The PDK used here is ASAP7 with modified .lib files: the timing, capacitance and power values were changed, while the .lef, .gds and wire RC files are unchanged. All results below are for the modified .lib, and differ from what the original PDK gives.

## src/rtl/multicycle_ctrl.sv

```systemverilog
// Multicycle CPU control unit: sequences fetch/decode/execute/memory/writeback
// and drives the datapath load enables, memory strobes and a retired-instruction count.
module multicycle_ctrl #(
    parameter int CNT_WIDTH = 16
) (
    input  logic                 CLK,
    input  logic                 RST_N,
    input  logic                 START,
    input  logic [3:0]           OPCODE,
    input  logic                 TAKEN,
    input  logic                 MEM_RDY,
    output logic                 IR_EN,
    output logic                 PC_EN,
    output logic                 AB_EN,
    output logic                 ALU_EN,
    output logic                 MDR_EN,
    output logic                 RF_WE,
    output logic                 MEM_RD,
    output logic                 MEM_WR,
    output logic                 PC_SEL,
    output logic                 WB_SEL,
    output logic [2:0]           STATE,
    output logic                 BUSY,
    output logic [CNT_WIDTH-1:0] INSTR_CNT
);

    typedef enum logic [2:0] {
        S_IDLE   = 3'd0,
        S_FETCH  = 3'd1,
        S_DECODE = 3'd2,
        S_EXEC   = 3'd3,
        S_MEM    = 3'd4,
        S_WB     = 3'd5,
        S_HALT   = 3'd6,
        S_BAD    = 3'd7
    } state_t;

    state_t               state_q;
    state_t               state_d;
    logic                 retire;
    logic [CNT_WIDTH-1:0] cnt_q;

    logic is_alu;
    logic is_load;
    logic is_store;
    logic is_branch;
    logic is_halt;
    logic needs_exec;

    assign is_alu     = ~OPCODE[3];
    assign is_load    = (OPCODE == 4'h8);
    assign is_store   = (OPCODE == 4'h9);
    assign is_branch  = (OPCODE == 4'hA);
    assign is_halt    = (OPCODE == 4'hF);
    assign needs_exec = is_alu | is_load | is_store | is_branch;

    always_ff @(posedge CLK or negedge RST_N) begin
        if (!RST_N) begin
            state_q <= S_IDLE;
        end else begin
            state_q <= state_d;
        end
    end

    // Memory handshake: MEM_RD/MEM_WR act as a valid held high for every cycle of
    // the request; the transfer completes in the cycle MEM_RDY (ready) is also high,
    // and only that cycle may load IR/MDR or advance the state.
    always_comb begin
        state_d = state_q;
        retire  = 1'b0;
        IR_EN   = 1'b0;
        PC_EN   = 1'b0;
        AB_EN   = 1'b0;
        ALU_EN  = 1'b0;
        MDR_EN  = 1'b0;
        RF_WE   = 1'b0;
        MEM_RD  = 1'b0;
        MEM_WR  = 1'b0;
        PC_SEL  = 1'b0;
        WB_SEL  = 1'b0;
        case (state_q)
            S_IDLE: begin
                if (START) begin
                    state_d = S_FETCH;
                end
            end
            S_FETCH: begin
                MEM_RD = 1'b1;
                if (MEM_RDY) begin
                    IR_EN   = 1'b1;
                    PC_EN   = 1'b1;
                    state_d = S_DECODE;
                end
            end
            S_DECODE: begin
                AB_EN = 1'b1;
                if (needs_exec) begin
                    state_d = S_EXEC;
                end else if (is_halt) begin
                    state_d = S_HALT;
                    retire  = 1'b1;
                end else begin
                    state_d = S_FETCH;
                    retire  = 1'b1;
                end
            end
            S_EXEC: begin
                ALU_EN = 1'b1;
                if (is_alu) begin
                    state_d = S_WB;
                end else if (is_load || is_store) begin
                    state_d = S_MEM;
                end else if (is_branch) begin
                    PC_EN   = TAKEN;
                    PC_SEL  = 1'b1;
                    state_d = S_FETCH;
                    retire  = 1'b1;
                end else begin
                    // IR changed under us; refetch without counting anything
                    state_d = S_FETCH;
                end
            end
            S_MEM: begin
                if (is_load) begin
                    MEM_RD = 1'b1;
                    if (MEM_RDY) begin
                        MDR_EN  = 1'b1;
                        state_d = S_WB;
                    end
                end else if (is_store) begin
                    MEM_WR = 1'b1;
                    if (MEM_RDY) begin
                        state_d = S_FETCH;
                        retire  = 1'b1;
                    end
                end else begin
                    state_d = S_FETCH;
                end
            end
            S_WB: begin
                RF_WE   = 1'b1;
                WB_SEL  = is_load;
                state_d = S_FETCH;
                retire  = 1'b1;
            end
            S_HALT: begin
                state_d = S_HALT;
            end
            S_BAD: begin
                state_d = S_IDLE;
            end
            default: begin
                state_d = S_IDLE;
            end
        endcase
    end

    always_ff @(posedge CLK or negedge RST_N) begin
        if (!RST_N) begin
            cnt_q <= '0;
        end else if (retire) begin
            cnt_q <= cnt_q + {{(CNT_WIDTH-1){1'b0}}, 1'b1};
        end
    end

    assign STATE     = state_q;
    assign BUSY      = (state_q == S_FETCH) || (state_q == S_DECODE) || (state_q == S_EXEC) ||
                       (state_q == S_MEM) || (state_q == S_WB);
    assign INSTR_CNT = cnt_q;

endmodule

```

## config.mk

```make
export PLATFORM = asap7
export DESIGN_NAME = multicycle_ctrl
export DESIGN_NICKNAME = d
export VERILOG_FILES = /design/src/rtl/multicycle_ctrl.sv
export SDC_FILE = /design/constraint.sdc
export NUM_CORES = 1
export LEC_CHECK = 0
export BUFFER_PORTS_ARGS = -buffer_cell BUFx2_ASAP7_75t_R
export CAP_MARGIN = 30
export CORE_ASPECT_RATIO = 2
export CORE_UTILIZATION = 53
export CORNER = WC
export DETAILED_ROUTE_END_ITERATION = 6
export MAX_ROUTING_LAYER = M5
export PLACE_DENSITY = 0.9
export SLEW_MARGIN = 20
export SYNTH_ARGS = -nofsm -noshare
export SYNTH_HDL_FRONTEND = slang
export SYNTH_SLANG_ARGS = --single-unit
export WC_NLDM_LIB_FILES = /design/modified/asap7sc7p5t_AO_RVT_SS_nldm_211120.lib /design/modified/asap7sc7p5t_INVBUF_RVT_SS_nldm_220122.lib /design/modified/asap7sc7p5t_OA_RVT_SS_nldm_211120.lib /design/modified/asap7sc7p5t_SIMPLE_RVT_SS_nldm_211120.lib /design/modified/asap7sc7p5t_SEQ_RVT_SS_nldm_220123.lib
```

## constraint.sdc

```tcl
# times in ps, capacitances in fF
create_clock -name CLK -period 402 [get_ports CLK]
set_input_delay 60.3 -clock CLK [delete_from_list [all_inputs] [get_ports CLK]]
set_output_delay 60.3 -clock CLK [all_outputs]
set_load 3 [all_outputs]
```

## asap7_excerpts/config.mk

```make
# From asap7/config.mk (excerpt)
# A value set with ?= is a default, which the design's own settings replace.
export DONT_USE_CELLS          = *x1p*_ASAP7* *xp*_ASAP7*
export DONT_USE_CELLS          += SDF* ICG*
export PLACE_DENSITY ?= 0.60
export MIN_ROUTING_LAYER       ?= M2
export MIN_CLK_ROUTING_LAYER   ?= M4
export MAX_ROUTING_LAYER       ?= M7
```

## asap7_excerpts/tech.lef

```lef
# From asap7/lef/asap7_tech_1x_201209.lef (excerpt)
LAYER M2
  TYPE ROUTING ;
  DIRECTION HORIZONTAL ;
  WIDTH 0.018 ;
  PITCH 0.045 0.036 ;
END M2
LAYER M3
  TYPE ROUTING ;
  DIRECTION VERTICAL ;
  PITCH 0.036 ;
  WIDTH 0.018 ;
END M3
LAYER M4
  TYPE ROUTING ;
  DIRECTION HORIZONTAL ;
  PITCH 0.048 ;
  WIDTH 0.024 ;
END M4
LAYER M5
  TYPE ROUTING ;
  DIRECTION VERTICAL ;
  PITCH 0.048 ;
  WIDTH 0.024 ;
END M5
LAYER M6
  TYPE ROUTING ;
  DIRECTION HORIZONTAL ;
  PITCH 0.064 ;
  WIDTH 0.032 ;
END M6
LAYER M7
  TYPE ROUTING ;
  DIRECTION VERTICAL ;
  PITCH 0.064 ;
  WIDTH 0.032 ;
  TYPE ROUTING ;
  DIRECTION VERTICAL ;
END M7
# From asap7/lef/asap7sc7p5t_28_R_1x_220121a.lef (excerpt)
SITE asap7sc7p5t
  CLASS CORE ;
  SIZE 0.054 BY 0.270 ;
END asap7sc7p5t
```

## asap7_excerpts/setRC.tcl

```tcl
# From asap7/setRC.tcl (excerpt)
# Resistance in kohm and capacitance in fF, per um of wire. Final timing uses extracted values instead.
set_layer_rc -layer M2 -resistance 4.62311E-02 -capacitance 1.84542E-01
set_layer_rc -layer M3 -resistance 3.63251E-02 -capacitance 1.53955E-01
set_layer_rc -layer M4 -resistance 2.03083E-02 -capacitance 1.89434E-01
set_layer_rc -layer M5 -resistance 1.93005E-02 -capacitance 1.71593E-01
set_layer_rc -layer M6 -resistance 1.18619E-02 -capacitance 1.76146E-01
set_layer_rc -layer M7 -resistance 1.25311E-02 -capacitance 1.47030E-01
set_wire_rc -signal -resistance 3.23151E-02 -capacitance 1.73323E-01
set_wire_rc -clock -resistance 5.13971E-02 -capacitance 1.44549E-01
```

## asap7_excerpts/modified/cells.lib

```liberty
/* modified .lib: these are not the original PDK's values */
/* An excerpt, not the whole library; the values are the modified ones that the flow read. It holds,
   for a selection of cell families, the type with the most total area after synthesis (run 1). Some
   cells of the worst setup path after synthesis (run 1) are included. Delay tables are given for
   some arcs of that path, cut to the rows and columns near its slews and loads. Of an arc's
   conditions, only those that set its delay on the path are kept. Further tables are examples, with
   their first few index points only. All files have the units and conditions of the first. Other
   cells, attributes and tables are omitted. */
/* /design/modified/asap7sc7p5t_AO_RVT_SS_nldm_211120.lib (modified) */
library (asap7sc7p5t_AO_RVT_SS_nldm_211120) {
  delay_model : table_lookup;
  capacitive_load_unit (1,ff);
  leakage_power_unit : "1pW";
  time_unit : "1ps";
  voltage_unit : "1V";
  nom_voltage : 0.63;
  lu_table_template (delay_template_7x7_x1) {
    variable_1 : input_net_transition;
    variable_2 : total_output_net_capacitance;
  }
  cell (AO21x1_ASAP7_75t_R) {
    area : 0.08748;
    leakage_power () {
      value : 1404.1;
    }
    pin (Y) {
      direction : output;
      function : "(A1 * A2) + (B)";
    }
    pin (A1) {
      direction : input;
      capacitance : 0.43733;
    }
    pin (A2) {
      direction : input;
      capacitance : 0.449014;
    }
    pin (B) {
      direction : input;
      capacitance : 0.44977;
    }
  }
  cell (AOI211x1_ASAP7_75t_R) {
    area : 0.17496;
    pin (Y) {
      direction : output;
      function : "(!A1 * !B * !C) + (!A2 * !B * !C)";
      timing () {
        related_pin : "C";
        timing_sense : negative_unate;
        timing_type : combinational;
        when : "(!A1 * A2 * !B)";
        cell_fall (delay_template_7x7_x1) {
          index_1 ("10, 20");
          index_2 ("2.88, 5.76, 11.52");
          values ( \
            "24.4134, 39.2905, 68.8892", \
            "28.3404, 43.3364, 72.8049" \
          );
        }
      }
    }
    pin (A1) {
      direction : input;
      capacitance : 0.646621;
    }
    pin (A2) {
      direction : input;
      capacitance : 0.716433;
    }
    pin (B) {
      direction : input;
      capacitance : 0.697099;
    }
    pin (C) {
      direction : input;
      capacitance : 0.768748;
    }
  }
}
/* /design/modified/asap7sc7p5t_INVBUF_RVT_SS_nldm_220122.lib (modified) */
library (asap7sc7p5t_INVBUF_RVT_SS_nldm_211120) {
  lu_table_template (delay_template_7x7_x1) {
    variable_1 : input_net_transition;
    variable_2 : total_output_net_capacitance;
  }
  power_lut_template (power_template_7x7_x1) {
    variable_1 : input_transition_time;
    variable_2 : total_output_net_capacitance;
  }
  cell (BUFx6f_ASAP7_75t_R) {
    area : 0.1458;
    leakage_power () {
      value : 4978.78;
    }
    pin (Y) {
      direction : output;
      function : "A";
      timing () {
        related_pin : "A";
        timing_sense : positive_unate;
        timing_type : combinational;
        cell_rise (delay_template_7x7_x1) {
          index_1 ("20, 40, 80");
          index_2 ("2.88, 5.76");
          values ( \
            "23.7422, 27.1603", \
            "29.7382, 33.1346", \
            "38.1865, 41.7599" \
          );
        }
      }
    }
    pin (A) {
      direction : input;
      capacitance : 0.996124;
    }
  }
  cell (INVx1_ASAP7_75t_R) {
    area : 0.04374;
    leakage_power () {
      value : 919.305;
    }
    pin (Y) {
      direction : output;
      function : "!A";
      internal_power () {
        related_pin : "A";
        rise_power (power_template_7x7_x1) {
          index_1 ("5, 10");
          index_2 ("0.72, 1.44, 2.88");
          values ( \
            "0.0728676, 0.0739925, 0.0747921", \
            "0.0707846, 0.0723879, 0.0733306" \
          );
        }
      }
    }
    pin (A) {
      direction : input;
      capacitance : 0.422499;
    }
  }
  cell (INVx3_ASAP7_75t_R) {
    area : 0.0729;
    pin (Y) {
      direction : output;
      function : "!A";
      timing () {
        related_pin : "A";
        timing_sense : negative_unate;
        timing_type : combinational;
        cell_rise (delay_template_7x7_x1) {
          index_1 ("40, 80, 160");
          index_2 ("1.44, 2.88, 5.76");
          values ( \
            "14.6732, 19.3772, 26.4591", \
            "19.1334, 25.665, 35.6676", \
            "24.8032, 33.8723, 47.7189" \
          );
        }
      }
    }
    pin (A) {
      direction : input;
      capacitance : 1.19878;
    }
  }
}
/* /design/modified/asap7sc7p5t_OA_RVT_SS_nldm_211120.lib (modified) */
library (asap7sc7p5t_OA_RVT_SS_nldm_211120) {
  lu_table_template (delay_template_7x7_x1) {
    variable_1 : input_net_transition;
    variable_2 : total_output_net_capacitance;
  }
  cell (OA21x2_ASAP7_75t_R) {
    area : 0.10206;
    leakage_power () {
      value : 1522.36;
    }
    pin (Y) {
      direction : output;
      function : "(A1 * B) + (A2 * B)";
      timing () {
        related_pin : "A1";
        timing_sense : positive_unate;
        timing_type : combinational;
        cell_rise (delay_template_7x7_x1) {
          index_1 ("5, 10");
          index_2 ("1.44, 2.88, 5.76");
          values ( \
            "38.3506, 45.7194, 58.5808", \
            "40.2951, 47.674, 60.5396" \
          );
        }
      }
    }
    pin (A1) {
      direction : input;
      capacitance : 0.420664;
    }
    pin (A2) {
      direction : input;
      capacitance : 0.445198;
    }
    pin (B) {
      direction : input;
      capacitance : 0.435919;
    }
  }
}
/* /design/modified/asap7sc7p5t_SIMPLE_RVT_SS_nldm_211120.lib (modified) */
library (asap7sc7p5t_SIMPLE_RVT_SS_nldm_211120) {
  lu_table_template (delay_template_7x7_x1) {
    variable_1 : input_net_transition;
    variable_2 : total_output_net_capacitance;
  }
  power_lut_template (power_template_7x7_x1) {
    variable_1 : input_transition_time;
    variable_2 : total_output_net_capacitance;
  }
  cell (AND3x1_ASAP7_75t_R) {
    area : 0.08748;
    leakage_power () {
      value : 1025.3;
    }
    pin (Y) {
      direction : output;
      function : "(A * B * C)";
      timing () {
        related_pin : "B";
        timing_sense : positive_unate;
        timing_type : combinational;
        cell_rise (delay_template_7x7_x1) {
          index_1 ("10, 20");
          index_2 ("0.72, 1.44");
          values ( \
            "35.6332, 41.6472", \
            "38.1086, 44.1008" \
          );
        }
      }
    }
    pin (A) {
      direction : input;
      capacitance : 0.504775;
    }
    pin (B) {
      direction : input;
      capacitance : 0.470242;
    }
    pin (C) {
      direction : input;
      capacitance : 0.469516;
    }
  }
  cell (NAND2x1_ASAP7_75t_R) {
    area : 0.08748;
    leakage_power () {
      value : 1060.7;
    }
    pin (Y) {
      direction : output;
      function : "(!A) + (!B)";
      timing () {
        related_pin : "A";
        timing_sense : negative_unate;
        timing_type : combinational;
        cell_rise (delay_template_7x7_x1) {
          index_1 ("5, 10, 20");
          index_2 ("0.72, 1.44");
          values ( \
            "14.4924, 19.0877", \
            "16.0842, 20.719", \
            "19.5093, 24.116" \
          );
        }
      }
    }
    pin (A) {
      direction : input;
      capacitance : 0.850907;
    }
    pin (B) {
      direction : input;
      capacitance : 0.850488;
    }
  }
  cell (NOR2x1_ASAP7_75t_R) {
    area : 0.08748;
    leakage_power () {
      value : 811.518;
    }
    pin (Y) {
      direction : output;
      function : "(!A * !B)";
      timing () {
        related_pin : "A";
        timing_sense : negative_unate;
        timing_type : combinational;
        cell_rise (delay_template_7x7_x1) {
          index_1 ("5, 10, 20");
          index_2 ("0.72, 1.44, 2.88");
          values ( \
            "10.8769, 14.5039, 21.6789", \
            "12.1499, 15.8039, 23.0084", \
            "14.3537, 18.035, 25.2833" \
          );
        }
      }
    }
    pin (A) {
      direction : input;
      capacitance : 0.789772;
    }
    pin (B) {
      direction : input;
      capacitance : 0.802749;
    }
  }
  cell (OR3x1_ASAP7_75t_R) {
    area : 0.08748;
    leakage_power () {
      value : 745.079;
    }
    pin (Y) {
      direction : output;
      function : "(A) + (B) + (C)";
    }
    pin (A) {
      direction : input;
      capacitance : 0.42836;
    }
    pin (B) {
      direction : input;
      capacitance : 0.398504;
    }
    pin (C) {
      direction : input;
      capacitance : 0.398911;
    }
  }
  cell (OR4x1_ASAP7_75t_R) {
    area : 0.10206;
    pin (Y) {
      direction : output;
      function : "(A) + (B) + (C) + (D)";
      timing () {
        related_pin : "B";
        timing_sense : positive_unate;
        timing_type : combinational;
        cell_fall (delay_template_7x7_x1) {
          index_1 ("5, 10, 20, 40");
          index_2 ("0.72, 1.44");
          values ( \
            "42.3387, 47.3174", \
            "43.0234, 48.0151", \
            "44.4344, 49.4305", \
            "47.5946, 52.5811" \
          );
        }
      }
    }
    pin (A) {
      direction : input;
      capacitance : 0.432111;
    }
    pin (B) {
      direction : input;
      capacitance : 0.397706;
    }
    pin (C) {
      direction : input;
      capacitance : 0.394565;
    }
    pin (D) {
      direction : input;
      capacitance : 0.409458;
    }
  }
  cell (TIEHIx1_ASAP7_75t_R) {
    area : 0.04374;
    leakage_power () {
      value : 1.02695;
    }
    pin (H) {
      direction : output;
      function : "1";
    }
  }
  cell (XNOR2x1_ASAP7_75t_R) {
    area : 0.17496;
    leakage_power () {
      value : 3323.63;
    }
    pin (Y) {
      direction : output;
      function : "(A * B) + (!A * !B)";
      timing () {
        related_pin : "B";
        timing_sense : negative_unate;
        timing_type : combinational;
        when : "!A";
        cell_rise (delay_template_7x7_x1) {
          index_1 ("20, 40, 80");
          index_2 ("0.72, 1.44");
          values ( \
            "22.8949, 28.7054", \
            "27.8978, 34.5953", \
            "34.6266, 42.8523" \
          );
        }
      }
      internal_power () {
        related_pin : "B";
        when : "!A";
        rise_power (power_template_7x7_x1) {
          index_1 ("5, 10, 20");
          index_2 ("0.72, 1.44");
          values ( \
            "0.243543, 0.244418", \
            "0.240814, 0.241654", \
            "0.238119, 0.239416" \
          );
        }
      }
    }
    pin (A) {
      direction : input;
      capacitance : 1.10055;
    }
    pin (B) {
      direction : input;
      capacitance : 1.10752;
    }
  }
}
/* /design/modified/asap7sc7p5t_SEQ_RVT_SS_nldm_220123.lib (modified) */
library (asap7sc7p5t_SEQ_RVT_SS_nldm_220123) {
  lu_table_template (delay_template_7x7) {
    variable_1 : input_net_transition;
    variable_2 : total_output_net_capacitance;
  }
  power_lut_template (passive_power_template_7x1) {
    variable_1 : input_transition_time;
  }
  cell (DFFASRHQNx1_ASAP7_75t_R) {
    area : 0.37908;
    leakage_power () {
      value : 3043.34;
    }
    pin (QN) {
      direction : output;
      function : "IQN";
      timing () {
        related_pin : "CLK";
        timing_sense : non_unate;
        timing_type : rising_edge;
        cell_fall (delay_template_7x7) {
          index_1 ("5, 10, 20");
          index_2 ("2.88, 5.76");
          values ( \
            "79.9984, 95.8219", \
            "81.4275, 97.2402", \
            "84.2634, 100.083" \
          );
        }
      }
    }
    pin (CLK) {
      direction : input;
      capacitance : 0.438322;
      internal_power () {
        when : "(!D * !RESETN * !SETN * !QN)";
        rise_power (passive_power_template_7x1) {
          index_1 ("5, 10");
          values ( \
            "0.280194, 0.278119" \
          );
        }
      }
    }
    pin (D) {
      direction : input;
      capacitance : 0.533089;
    }
    pin (RESETN) {
      direction : input;
      capacitance : 0.711065;
    }
    pin (SETN) {
      direction : input;
      capacitance : 1.03667;
    }
    ff (IQN,IQNN) {
      clear : "!SETN";
      clocked_on : "CLK";
      next_state : "!D";
      preset : "!RESETN";
    }
  }
}
```

(results with the modified .lib)
; ---- Word-level counts from Yosys, hierarchy flattened
; Cells that the tools add are included.
[word_totals]
ff_bits = 19
output_inout_bits = 30
wordCells = 65
[op_classes]
addsub = 1
eq_ne = 15
mux = 36
n_bitwise = 4
reduce_logical = 7
[ops]
columns = op, count
row1 = $mux 3, 10
row2 = $pmux 3 s8, 1
row3 = $mux 1, 22
row4 = $add 16x1->16 const B, 1
row5 = $eq 4x4->1 const B, 4
row6 = $eq 3x3->1 const B, 4
row7 = $eq 3x2->1 const B, 2
row8 = $ne 3x3->1 const B, 2
row9 = $logic_or 1x1->1, 5
row10 = $ne 2x2->1 const B, 2
row11 = $pmux 1 s2, 2
row12 = $pmux 1 s4, 1
row13 = $reduce_and 4->1, 1
row14 = $eq 3x1->1 const B, 1
row15 = $logic_not 3->1, 1
row16 = $or 1x1->1, 3
row17 = $not 1->1, 1

; ---- Logic depth before layout (Yosys ltp)
; Gate-level depths: netlist (run 1).
[logic_depth]
depth_word = 6
mapped_depth = 8
mapped_depth_nobuf = 6

; ---- Worst setup path after synthesis (run 1)
; No wires, ideal clock.
[synth_path]
path_kind = reg2reg
start = register state_q[0] (netlist: STATE[0])
end = register cnt_q[14] (netlist: INSTR_CNT[14])
t_arrival_ps = 349.9
t_required_ps = 371.4
path_slack_ps = 21.4
path_stages_with_launch = 9
n_path_buf = 2
path_cell_list = DFFASRHQNx1 INVx3 AND2x4 AND3x1 BUFx6f AOI211x1 BUFx6f OR4x1 XNOR2x1
[synth_via]
elab_chain_len = 2
elab_cells_between_ends = 5
cone_classes = eq/ne (4) / mux (1)
[synth_rtl]
columns = element, line_no
row1 = "start, declared", 38  ; state_t state_q;
row2 = "start signal, assigned", 61  ; state_q <= state_d;
row3 = $eq 3x3->1 or $eq 3x2->1 (tied branches), 81  ; case (state_q)
row4 = $pmux 1 s4 (*), 81
row5 = "end signal, assigned", 162  ; cnt_q <= cnt_q + {{(CNT_WIDTH-1){1'b0}}, 1'b1};
row6 = "end, declared", 41  ; logic [CNT_WIDTH-1:0] cnt_q;
; Mark *: on every way between the ends. The rest lies on a longest branch, timed or not.
; A chain may end at the register's enable or synchronous reset.

; ---- Worst setup path in the final report (run 1)
[layout_path]
start = register state_q[2] (netlist: STATE[2])
end = output MEM_RD
[layout_via]
elab_chain_len = 2
elab_cells_between_ends = 3
cone_classes = eq/ne (2) / mux (1)
[layout_rtl]
columns = element, line_no
row1 = $eq 3x3->1 or $eq 3x1->1 (tied branches), 81
row2 = $pmux 1 s2 (*), 81
row3 = "end, declared", 18  ; output logic MEM_RD,
; Marks and branches as above.

; ---- Use of the excerpt's cells after synthesis (run 1)
[synth_cells_by_type]
columns = lib_cell, count, area_um2
row1 = DFFASRHQNx1, 19, 7.203
row2 = XNOR2x1, 10, 1.750
row3 = INVx1, 19, 0.831
row4 = AND3x1, 8, 0.700
row5 = NOR2x1, 7, 0.612
row6 = OR3x1, 7, 0.612
row7 = AO21x1, 6, 0.525
row8 = BUFx6f, 3, 0.437
row9 = NAND2x1, 5, 0.437
row10 = OA21x2, 4, 0.408
row11 = OR4x1, 3, 0.306
row12 = AOI211x1, 1, 0.175
row13 = INVx3, 1, 0.073
row14 = TIEHIx1, 1, 0.044
row15 = types not in the excerpt (17), 34, 4.155
row16 = total, 128, 18.269

; ---- Worst setup path after synthesis (run 1), arc by arc
; No wires, ideal clock.
[synth_launch]
path_kind = reg2reg
launch_clk_at_ps = 0.0
[synth_arcs]
columns = lib_cell, arc, edges, input_transition_ps, fanout, load_fF, arc_delay_ps
row1 = DFFASRHQNx1, CLK -> QN, rise -> fall, 0.0, 4, 2.97, 79.0
row2 = INVx3, A -> Y, fall -> rise, 46.9, 5, 5.69, 27.9
row3 = AND2x4, B -> Y, rise -> rise, 33.8, 4, 2.24, 35.4
row4 = AND3x1, B -> Y, rise -> rise, 16.7, 1, 1.00, 39.6
row5 = BUFx6f, A -> Y, rise -> rise, 24.4, 3, 4.22, 26.6
row6 = AOI211x1, C -> Y, rise -> fall, 15.1, 7, 3.24, 28.3
row7 = BUFx6f, A -> Y, fall -> fall, 80.7, 10, 5.39, 44.7
row8 = OR4x1, B -> Y, fall -> fall, 17.7, 1, 1.11, 46.8
row9 = XNOR2x1, B -> Y, fall -> rise, 21.0, 1, 0.53, 21.6
[synth_path_end]
t_arrival_ps = 349.9
t_required_ps = 371.4
path_slack_ps = 21.4

(results with the modified .lib)
==> key figures, run 1 <==
Hold path
  – Hold Path Class: primary input to async pin

Global route
  – First-pass GRT wire length: 684 µm
  – All-Layer GR Usage: 0.1132
  – Vias in the first global route: 1,488
  – Pin count of the biggest net entering global routing: 20
  – Grt ovf: 0

Clock tree
  – CTS tree: done
  – TritonCTS Sinks: 19
  – CTS H-tree depth: 1
  – CTS Root Cell: BUFx2
  – Worst-path clk slew: 49 ps
  – Hold_buf cts: 0
  – CTS Buffer Depth: 2
  – Clock latency on the worst-skew pair: 61 ps
  – CTS Buf Count: 3

Power
  – Clock share of power: 0.076
  – Pint: 0.1744 mW
  – Pwr dens: 10,650 mW/mm²
  – Flop pwr share: 0.281
  – Comb pwr share: 0.643
  – Sw Share: 0.3803
  – VDD IR max: 4086 µV
  – Net Switching: 0.1072 mW
  – Leak: 282.1 nW

Critical path
  – Levels on crit path: 7
  – CP max FO: 3
  – WP buf/inv: 4
  – Worst Path Required: 342 ps
  – Critical Path Sink Type: output pin
  – R2R cell count: 9
  – Cell breakdown of the critical path: BUFx6f -> INVx8 -> AND4x1 -> BUFx3 -> AND3x4 -> AO21x1 -> BUFx3
  – Setup CP Type: register to output pin
  – Critical path's top delay family: buffers and inverters
  – Critical Path Source Type: register
  – CP max-delay cell: DFFASRHQNx1
  – CP most frequent cell: BUFx3
  – Worst Path Arrival: 361 ps
  – Crit path largest cell delay: 84 ps

Final layout
  – Area grow syn2layout: 44.85%
  – Nets: 222
  – Fill cells: 140
  – Final Non-Filler Cells: 272
  – Ant. Diodes: 0
  – Util after Layout: 0.7961
  – Share of cells above drive strength 1: 0.4623

STA
  – Final Setup Violations: 6
  – RSZ-0062 raised after global routing: true
  – Minimum clock period: 421.0 ps
  – Final Cycle Share: 1.047
  – Hold violation count in the final report: 0
  – Slew margin rel.: 0.6364
  – Worst Skew: 5.808 ps
  – Worst-Margin Slew: 116.4 ps
  – Achievable clock frequency: 2375 MHz
  – Setup WS post-layout: -19.03 ps
  – Final Max Tran Viols: 0

Synth
  – Yosys top cell by area: DFFASRHQNx1
  – Post-Syn Area per Cell: 0.1427 µm²
  – Sequential element share of the synthesized area: 0.3943
  – Gate Count Post-Synth: 128
  – Synth cell types: 31
  – Synthesized cell area: 18.27 µm²
  – Post-synth top flop: DFFASRHQNx1
  – Synth Register Bits: 19
  – Top cell type's share of synthesized area: 0.3943
  – Top area cells in the synthesized netlist: DFFASRHQNx1 (39%), XNOR2x1 (9.6%), INVx1 (4.5%)
  – Yosys warns: 1
  – Synth cell count leaders: DFFASRHQNx1 (19), INVx1 (19), XNOR2x1 (10)
  – Asr flop ratio synth: 1.000

Status
  – Failing checks: negative setup slack
  – Outcome: finished, violations left

Route
  – Initial DRT Pass Iterations: 4
  – Post-DR vias/cell: 5.654
  – Routed len/inst: 1.824 µm
  – Remaining DRCs: 0
  – Detailed Route Iter0 Violations: 30
  – Total Wirelength: 496 µm
  – Vias: 1,538
  – DRT antenna net count: 0

Place
  – DP HPWL: 358.1 µm
  – I/O Buffers: 38
  – Gpl congestion: 0.6101
  – Inst Count DP: 259

Floorplanning
  – Num rows: 30
  – DIE AREA: 63.37 µm²
  – Core Box Area: 33.24 µm²
  – Starting Density: 0.5496
  – Die boundary height: 10.30 µm
  – # IOs: 39
  – Die Wd: 6.151 µm

Run
  – Maxcap violations: 0
## final timing paths
kind	from	endpoint	slack [ps]
min in group CLK	INSTR_CNT[15]	INSTR_CNT[15]	81
max	STATE[2]	MEM_RD	-19
min reg2reg	INSTR_CNT[15]	INSTR_CNT[15]	81
min	RST_N	INSTR_CNT[4]	14
max reg2reg	STATE[2]	INSTR_CNT[3]	-6
max in group asynchronous	RST_N	INSTR_CNT[13]	359
## power groups by stage
stage	Sequential, mW	Clock [mW]	Combinational, mW
3_3_place_gp	0.0794	0	0.151
6_report	0.0791	0.0215	0.181
3_5_place_dp	0.0808	0	0.154
5_1_grt	0.0799	0.0225	0.185
4_1_cts	0.0783	0.0212	0.170
2_1_floorplan	0.0786	0	0.109
## final cells by class
cell class                      count  area [µm²]  area share
Sequential cell                    19       7.203      0.2722
Inverter                           22       1.196     0.04518
Clock inverter                      1     0.07290    0.002755
Multi-Input combinational cell     79       9.200      0.3477
Clock buffer                        3      0.2187    0.008264
Tie cell                           19      0.8311     0.03140
Timing Repair Buffer               69       5.992      0.2264
Tap cell                           60       1.750     0.06612
## per-stage QoR
stage	power (mW)	setup slack, ps	area [µm²]	setup TNS [ps]	hold slack (ps)
floorplan	0.1871	21.44	19.06	0	38.55
global placement	0.2301	-15.23	24.70	-31.71	80.78
detailed placement	0.2345	-29.04	24.70	-92.21	82.19
CTS	0.2695	-13.47	25.91	-27.17	15.15
global route	0.2878	-26.31	26.46	-128.1	13.74
finish	0.2818	-19.03	26.46	-67.66	13.76
## kinds of logic after synthesis
kind of cell,synth area share
and+or+nand+nor,0.2634
AOI/OAI and AO/OA,0.1022
DFF,0.3943
other,0.002394
xor gates and xnor gates,0.1221
buffers and inverters,0.1157
## flip-flops by register name, summed over array words and instances (netlist names)
name,flops
STATE,3
INSTR_CNT,16
## worst register-to-register path, stage by stage (launching register included)
cell and delay (ps):
DFFASRHQNx1 84, BUFx6f 34, INVx8 9, BUFx3 22, AND3x2 43, AO21x1 28
AOI211x1 22, BUFx6f 36, OR4x2 56, XNOR2x2 55
## placed cells by master, fill, tap and decap left out, drive strengths merged
| cell | synthesis | layout |
|---|---|---|
| AND2 | 7 | 7 |
| AND3 | 10 | 10 |
| AND4 | 3 | 3 |
| AO21 | 6 | 6 |
| AO33 | 1 | 1 |
| AOI21 | 1 | 1 |
| AOI211 | 1 | 1 |
| BUF | 7 | 72 |
| DFFASRHQN | 19 | 19 |
| INV | 22 | 23 |
| NAND2 | 5 | 5 |
| NOR2 | 7 | 7 |
| OA21 | 4 | 4 |
| OAI21 | 3 | 3 |
| OAI22 | 1 | 1 |
| OR2 | 1 | 1 |
| OR3 | 7 | 7 |
| OR4 | 4 | 4 |
| OR5 | 5 | 5 |
| TIEHI | 1 | 19 |
| XNOR2 | 13 | 13 |
## per-layer routing
| layer | routed length [µm] | vias up | GRT usage |
|---|---|---|---|
| M1 | - | 557 | - |
| M2 | 129 | 834 | 0.1449 |
| M3 | 293 | 125 | 0.2176 |
| M4 | 54 | 22 | 0.02461 |
| M5 | 18 | 0 | 0.02125 |
| M6 | 0 | 0 | - |
| M7 | 0 | - | - |
## what timing repair did
item / 4_1_cts / 5_1_grt
gates cloned: 1 / 0
resized for setup: 6 / 9
setup buffers: 5 / 3
endpoints found under the setup margin: 11 / 11
pin swaps: 4 / 6
No activity file was read; power rests on OpenSTA's default activity.
==> inputs of run 2 (changes only) <==
--- a/config.mk
+++ b/config.mk
@@ -12,7 +12,7 @@
 export CORNER = WC
 export DETAILED_ROUTE_END_ITERATION = 6
 export MAX_ROUTING_LAYER = M5
-export PLACE_DENSITY = 0.9
+export PLACE_DENSITY_LB_ADDON = 0.1
 export SLEW_MARGIN = 20
 export SYNTH_ARGS = -nofsm -noshare
 export SYNTH_HDL_FRONTEND = slang
(results with the modified .lib)
==> run 2 against run 1 <==
Net effect:
- hold slack better by 2.6 ps
- via count shrank 9.0%
- global-route usage fell by 1.6 points
- non-clock buffer count down 7
- fmax up 3.8%
- setup slack gained 15 ps
- critical endpoint is now MDR_EN
- the flow still finishes with violations (negative setup slack)
- sequential power is 2% lower
- sequential share of layout area up 1.2 points
- first-iteration DRC count decreased by 27%
- combinational power is 8% lower
- critical path type unchanged
- power down 5.6%
==> key figures, run 2 (synthesis gave the netlist of run 1 again) <==
STA
  – Worst Skew: 5.409 ps
  – RSZ-0062 raised after global routing: true
  – Setup WS post-layout: -3.772 ps
  – Sum of negative setup slack: -8.441 ps
  – Final Max Tran Viols: 0
  – Hold violation count in the final report: 0
  – Final Setup Violations: 3
  – Worst-Margin Slew: 116.6 ps
  – Slew margin rel.: 0.6355
  – Minimum clock period: 405.8 ps
  – Final Cycle Share: 1.009
  – Achievable clock frequency: 2464 MHz

Route
  – Initial DRT Pass Iterations: 2
  – M4 wire length: 35 µm
  – Vias: 1,399
  – Post-DR vias/cell: 5.279
  – Routed len/inst: 1.423 µm
  – Wl on M2: 107 µm
  – Remaining DRCs: 0
  – Total Wirelength: 377 µm
  – Routed wl M3: 224 µm
  – Detailed Route Iter0 Violations: 22
  – DRT antenna net count: 0

Final layout
  – Share of cells above drive strength 1: 0.4341
  – Util after Layout: 0.7618
  – Number of flip-flops in the largest register: 16
  – Most frequent cells in the layout: BUFx2 (37), BUFx3 (25), DFFASRHQNx1 (19), TIEHIx1 (19), INVx1 (19)
  – Most common cell after layout, fill and taps aside: BUFx2
  – Final instance area: 25.33 µm²
  – Nets: 215
  – Area grow syn2layout: 38.63%
  – Ant. Diodes: 0

Place
  – Placed inst area: 23.77 µm²
  – Gpl congestion: 0.5808
  – DP Worst Slack: 5.001 ps
  – I/O Buffers: 38
  – DP HPWL: 309.5 µm

Critical path
  – Critical Path Sink Type: output pin
  – WP buf/inv: 3
  – Worst Path Arrival: 345 ps
  – Crit path largest cell delay: 96 ps
  – Flop-to-flop setup slack: 2 ps
  – Critical path's top delay family: simple AND/OR/NAND/NOR gates
  – CP max-delay cell: DFFASRHQNx1
  – Setup CP Type: register to output pin
  – Cell breakdown of the critical path: INVx8 -> AND4x1 -> BUFx3 -> AND3x1 -> AND2x2 -> BUFx6f
  – CP max FO: 3
  – Worst Path Required: 342 ps
  – Critical Path Source Type: register

Power
  – Total chip power: 0.2660 mW
  – Net Switching: 0.09773 mW
  – Sw Share: 0.3673
  – Pint: 0.1680 mW
  – Comb pwr share: 0.627
  – Leak: 260.3 nW
  – VDD IR max: 4547 µV
  – Flop pwr share: 0.292
  – Clock share of power: 0.081
  – Pwr dens: 10,500 mW/mm²

Floorplanning
  – Core Box Area: 33.24 µm²
  – Starting Density: 0.5496
  – Die boundary height: 10.30 µm
  – Num rows: 30
  – DIE AREA: 63.37 µm²
  – Die Wd: 6.151 µm
  – # IOs: 39

Global route
  – Pin count of the biggest net entering global routing: 20
  – First-pass GRT wire length: 612 µm
  – Vias in the first global route: 1,417
  – All-Layer GR Usage: 0.09725
  – Grt ovf: 0

Clock tree
  – CTS Buffer Depth: 2
  – TritonCTS Sinks: 19
  – CTS Root Cell: BUFx2
  – Clock latency on the worst-skew pair: 59 ps
  – CTS Buf Count: 3
  – Hold_buf cts: 0
  – Worst-path clk slew: 43 ps
  – CTS H-tree depth: 1
  – CTS tree: done

Hold path
  – Hold Path Class: primary input to async pin

Status
  – Outcome: finished, violations left
  – Failing checks: negative setup slack

Run
  – Maxcap violations: 0
[run 2: changes by cell type in the layout (fill, tap and decap cells not counted), sizes merged]
cell	before	now
BUF	72	66
INV	23	22
[run 2: power by group through the flow]
stage / clock (mW) / combinational (mW) / sequential [mW]
final: 0.0215 / 0.167 / 0.0777
after global routing: 0.0226 / 0.173 / 0.0784
after CTS: 0.0218 / 0.159 / 0.0776
after detailed placement: 0 / 0.140 / 0.0834
after global placement: 0 / 0.139 / 0.0828
after floorplan: 0 / 0.109 / 0.0786
[run 2: cell type report]
| type | instances | area (µm²) |
|---|---|---|
| multi-input combinational | 79 | 8.908 |
| timing repair buffer | 62 | 5.147 |
| tie | 19 | 0.8311 |
| tap | 60 | 1.750 |
| clock buffer | 4 | 0.2916 |
| fill | 181 | 7.917 |
| inverter | 22 | 1.196 |
| sequential | 19 | 7.203 |
[run 2: worst paths after layout]
kind	from	cells past startpoint	end
worst max-delay path	STATE[2]	6	MDR_EN
min in group CLK	INSTR_CNT[15]	2	INSTR_CNT[15]
worst min register to register	INSTR_CNT[15]	2	INSTR_CNT[15]
max in group asynchronous	RST_N	1	INSTR_CNT[4]
worst max register to register	STATE[2]	8	INSTR_CNT[3]
worst min-delay path	RST_N	1	INSTR_CNT[11]
[run 2: worst register-to-register path, delay by kind of cell (launching register included)]
kind | cells | stage delay [ps]
AOI/OAI and AO/OA | 2 | 47
xor gates and xnor gates | 1 | 54
buffers and inverters | 3 | 81
DFF | 1 | 96
and+or+nand+nor | 2 | 101
[run 2: routing by layer]
layer | global-route usage | up-vias | share of wire
M1 | - | 539 | -
M2 | 0.1293 | 769 | 0.28
M3 | 0.1807 | 78 | 0.59
M4 | 0.02039 | 13 | 0.093
M5 | 0.02254 | 0 | 0.024
M6 | - | 0 | 0
M7 | - | - | 0
[run 2: per-stage QoR]
| step | hold WS [ps] | cells |
|---|---|---|
| after floorplan | 38.55 | 146 |
| after global placement | 80.66 | 249 |
| after detailed placement | 82.52 | 249 |
| after CTS | 17.55 | 261 |
| after global routing | 18.05 | 265 |
| final | 16.33 | 265 |
[run 2: timing repair]
item / in CTS / in global routing
setup buffers: 8 / 4
endpoints found under the setup margin: 3 / 6
resized for setup: 5 / 2
pin swaps: 3 / 1
==> inputs of run 3 (changes only) <==
--- a/config.mk
+++ b/config.mk
@@ -8,7 +8,7 @@
 export BUFFER_PORTS_ARGS = -buffer_cell BUFx2_ASAP7_75t_R
 export CAP_MARGIN = 30
 export CORE_ASPECT_RATIO = 2
-export CORE_UTILIZATION = 53
+export CORE_UTILIZATION = 48
 export CORNER = WC
 export DETAILED_ROUTE_END_ITERATION = 6
 export MAX_ROUTING_LAYER = M5
==> constraint.sdc (replaced) <==
# times in ps, capacitances in fF
create_clock -name CLK -period 350 [get_ports CLK]
set_input_delay 52.5 -clock CLK [delete_from_list [all_inputs] [get_ports CLK]]
set_output_delay 52.5 -clock CLK [all_outputs]
set_load 3 [all_outputs]
(results with the modified .lib)
==> run 3 against run 2 <==
Net effect:
- the flow still finishes with violations (negative setup slack)
- critical endpoint is now MEM_RD
- sequential share of layout area down 2.6 points
- power rose by 29%
- combinational power up 38%
- hold slack got worse by 10 ps
- final cell count up 7.9%
- largest cell class unchanged
- critical path depth did not move
- utilization is 1.4 points lower
- sequential power up 14%
- setup slack worse by 50 ps
==> key figures, run 3 (synthesis gave the netlist of run 1 again) <==
Global route
  – Pin count of the biggest net entering global routing: 20
  – All-Layer GR Usage: 0.08780
  – First-pass GRT wire length: 610 µm
  – Grt ovf: 0
  – Vias in the first global route: 1,477

Critical path
  – Worst r2r src: STATE[2]
  – Critical Path Source Type: register
  – Worst Path Arrival: 352 ps
  – Cell breakdown of the critical path: INVx8 -> AND4x1 -> BUFx3 -> AND3x4 -> AO21x1 -> BUFx3
  – R2R cell count: 7
  – Critical path's top delay family: flip-flops
  – Flop-to-flop setup slack: -48 ps
  – WP buf/inv: 3
  – RR Endpoint: INSTR_CNT[3]
  – Levels on crit path: 6
  – Worst Path Required: 298 ps
  – Worst setup path endpoint: MEM_RD
  – Crit path largest cell delay: 97 ps
  – Setup CP Type: register to output pin
  – CP most frequent cell: BUFx3
  – CP max FO: 3
  – Critical Path Sink Type: output pin
  – Crit. Startpoint: STATE[2]
  – CP max-delay cell: DFFASRHQNx1

Route
  – DRT antenna net count: 0
  – Total Wirelength: 376 µm
  – Vias: 1,483
  – Wl on M2: 132 µm
  – Initial DRT Pass Iterations: 2
  – Routed wl M3: 199 µm
  – Remaining DRCs: 0
  – Post-DR vias/cell: 5.185
  – Highest Signal Layer: M5
  – M4 wire length: 19 µm
  – Detailed Route Iter0 Violations: 40
  – Routed len/inst: 1.315 µm

Status
  – Failing checks: negative setup slack
  – Outcome: finished, violations left

STA
  – Worst-Margin Slew: 115.5 ps
  – Achievable clock frequency: 2475 MHz
  – Final Max Tran Viols: 0
  – Final Cycle Share: 1.154
  – Final Setup Violations: 25
  – Setup WS post-layout: -54.04 ps
  – RSZ-0062 raised after global routing: true
  – Slew margin rel.: 0.6391
  – Hold violation count in the final report: 0
  – Minimum clock period: 404.0 ps
  – Worst Skew: 6.461 ps

Clock tree
  – Worst-path clk slew: 47 ps
  – Clock latency on the worst-skew pair: 61 ps
  – CTS Root Cell: BUFx2
  – CTS tree: done
  – CTS Buf Count: 3
  – CTS H-tree depth: 1
  – CTS Buffer Depth: 2
  – TritonCTS Sinks: 19

Floorplanning
  – # IOs: 39
  – Starting Density: 0.4895
  – Num rows: 32
  – Core Box Area: 37.32 µm²
  – DIE AREA: 68.23 µm²
  – Die boundary height: 10.72 µm
  – Die Wd: 6.362 µm

Final layout
  – Area of the multi-input gates: 9.142 µm²
  – Area grow syn2layout: 52.75%
  – Most frequent cells in the layout: BUFx3 (37), BUFx2 (32), DFFASRHQNx1 (19), TIEHIx1 (19), INVx1 (18)
  – Ant. Diodes: 0
  – Final Non-Filler Cells: 286
  – Most common cell after layout, fill and taps aside: BUFx3
  – Fill cells: 197
  – Number of flip-flops in the largest register: 16
  – Storage cell area: 7.203 µm²
  – Final instance area: 27.91 µm²
  – Nets: 232
  – Share of cells above drive strength 1: 0.4910

Place
  – Placed inst area: 25.31 µm²
  – DP HPWL: 284.2 µm
  – Gpl congestion: 0.5462
  – Inst Count DP: 268
  – DP Worst Slack: -36.85 ps
  – I/O Buffers: 38

Power
  – Clock share of power: 0.070
  – Pwr dens: 12,300 mW/mm²
  – Flop pwr share: 0.258
  – Leak: 312.9 nW
  – VDD IR max: 5256 µV
  – Sw Share: 0.3458
  – Net Switching: 0.1187 mW
  – Pint: 0.2243 mW
  – Comb pwr share: 0.672

Run
  – Maxcap violations: 0

Hold path
  – Hold Path Class: primary input to async pin
==> run 3: cell types whose count changed in the layout (fill, tap and decap cells not counted), sizes merged <==
cell,before,now
INV,22,23
BUF,66,82
==> run 3: repair_timing <==
| action | CTS | global route |
|---|---|---|
| setup buffers | 6 | 8 |
| setup endpoints to repair | 21 | 27 |
| gates resized for setup | 12 | 19 |
| hold buffers | 0 | 0 |
| pin swaps | 5 | 11 |
| gates cloned | 0 | 1 |
==> run 3: worst min-delay path by stage <==
stage / end / depth (start not counted)
after global routing: INSTR_CNT[14] / 1
final: INSTR_CNT[9] / 1
after CTS: INSTR_CNT[14] / 1
after global placement: INSTR_CNT[6] / 1
after floorplan: INSTR_CNT[0] / 0
after detailed placement: INSTR_CNT[6] / 1
==> run 3: per-layer routing <==
metal,global-route usage,vias to the layer above
M1,-,573
M3,0.1435,84
M6,-,0
M2,0.1420,795
M5,0.03086,0
M7,-,-
M4,0.01096,31
==> run 3: metrics by stage <==
step                      setup TNS [ps]  utilization  power, mW  hold WS [ps]
after floorplan                   -245.3            -     0.2149         30.75
after global placement            -164.5       0.6781     0.2734         81.18
after detailed placement          -243.4       0.6781     0.2743         81.72
after CTS                         -538.4       0.7074     0.3141         7.328
after global routing              -958.7       0.7477     0.3549         5.287
final                             -727.9       0.7477     0.3433         5.990
==> run 3: area by class of cell <==
cell class,instances,share of cell area
Clock inverter,1,0.002612
Inverter,22,0.04336
Tap cell,64,0.06688
Tie cell,19,0.02978
Timing Repair Buffer,79,0.2638
Multi-Input combinational cell,79,0.3276
Sequential cell,19,0.2581
Clock buffer,3,0.007837
==> run 3: power groups by stage <==
| stage | registers (mW) | logic, mW | clock network, mW |
|---|---|---|---|
| after global placement | 0.0934 | 0.180 | 0 |
| final | 0.0887 | 0.231 | 0.0239 |
| after CTS | 0.0892 | 0.201 | 0.0242 |
| after global routing | 0.0897 | 0.240 | 0.0256 |
| after floorplan | 0.0903 | 0.125 | 0 |
| after detailed placement | 0.0937 | 0.181 | 0 |
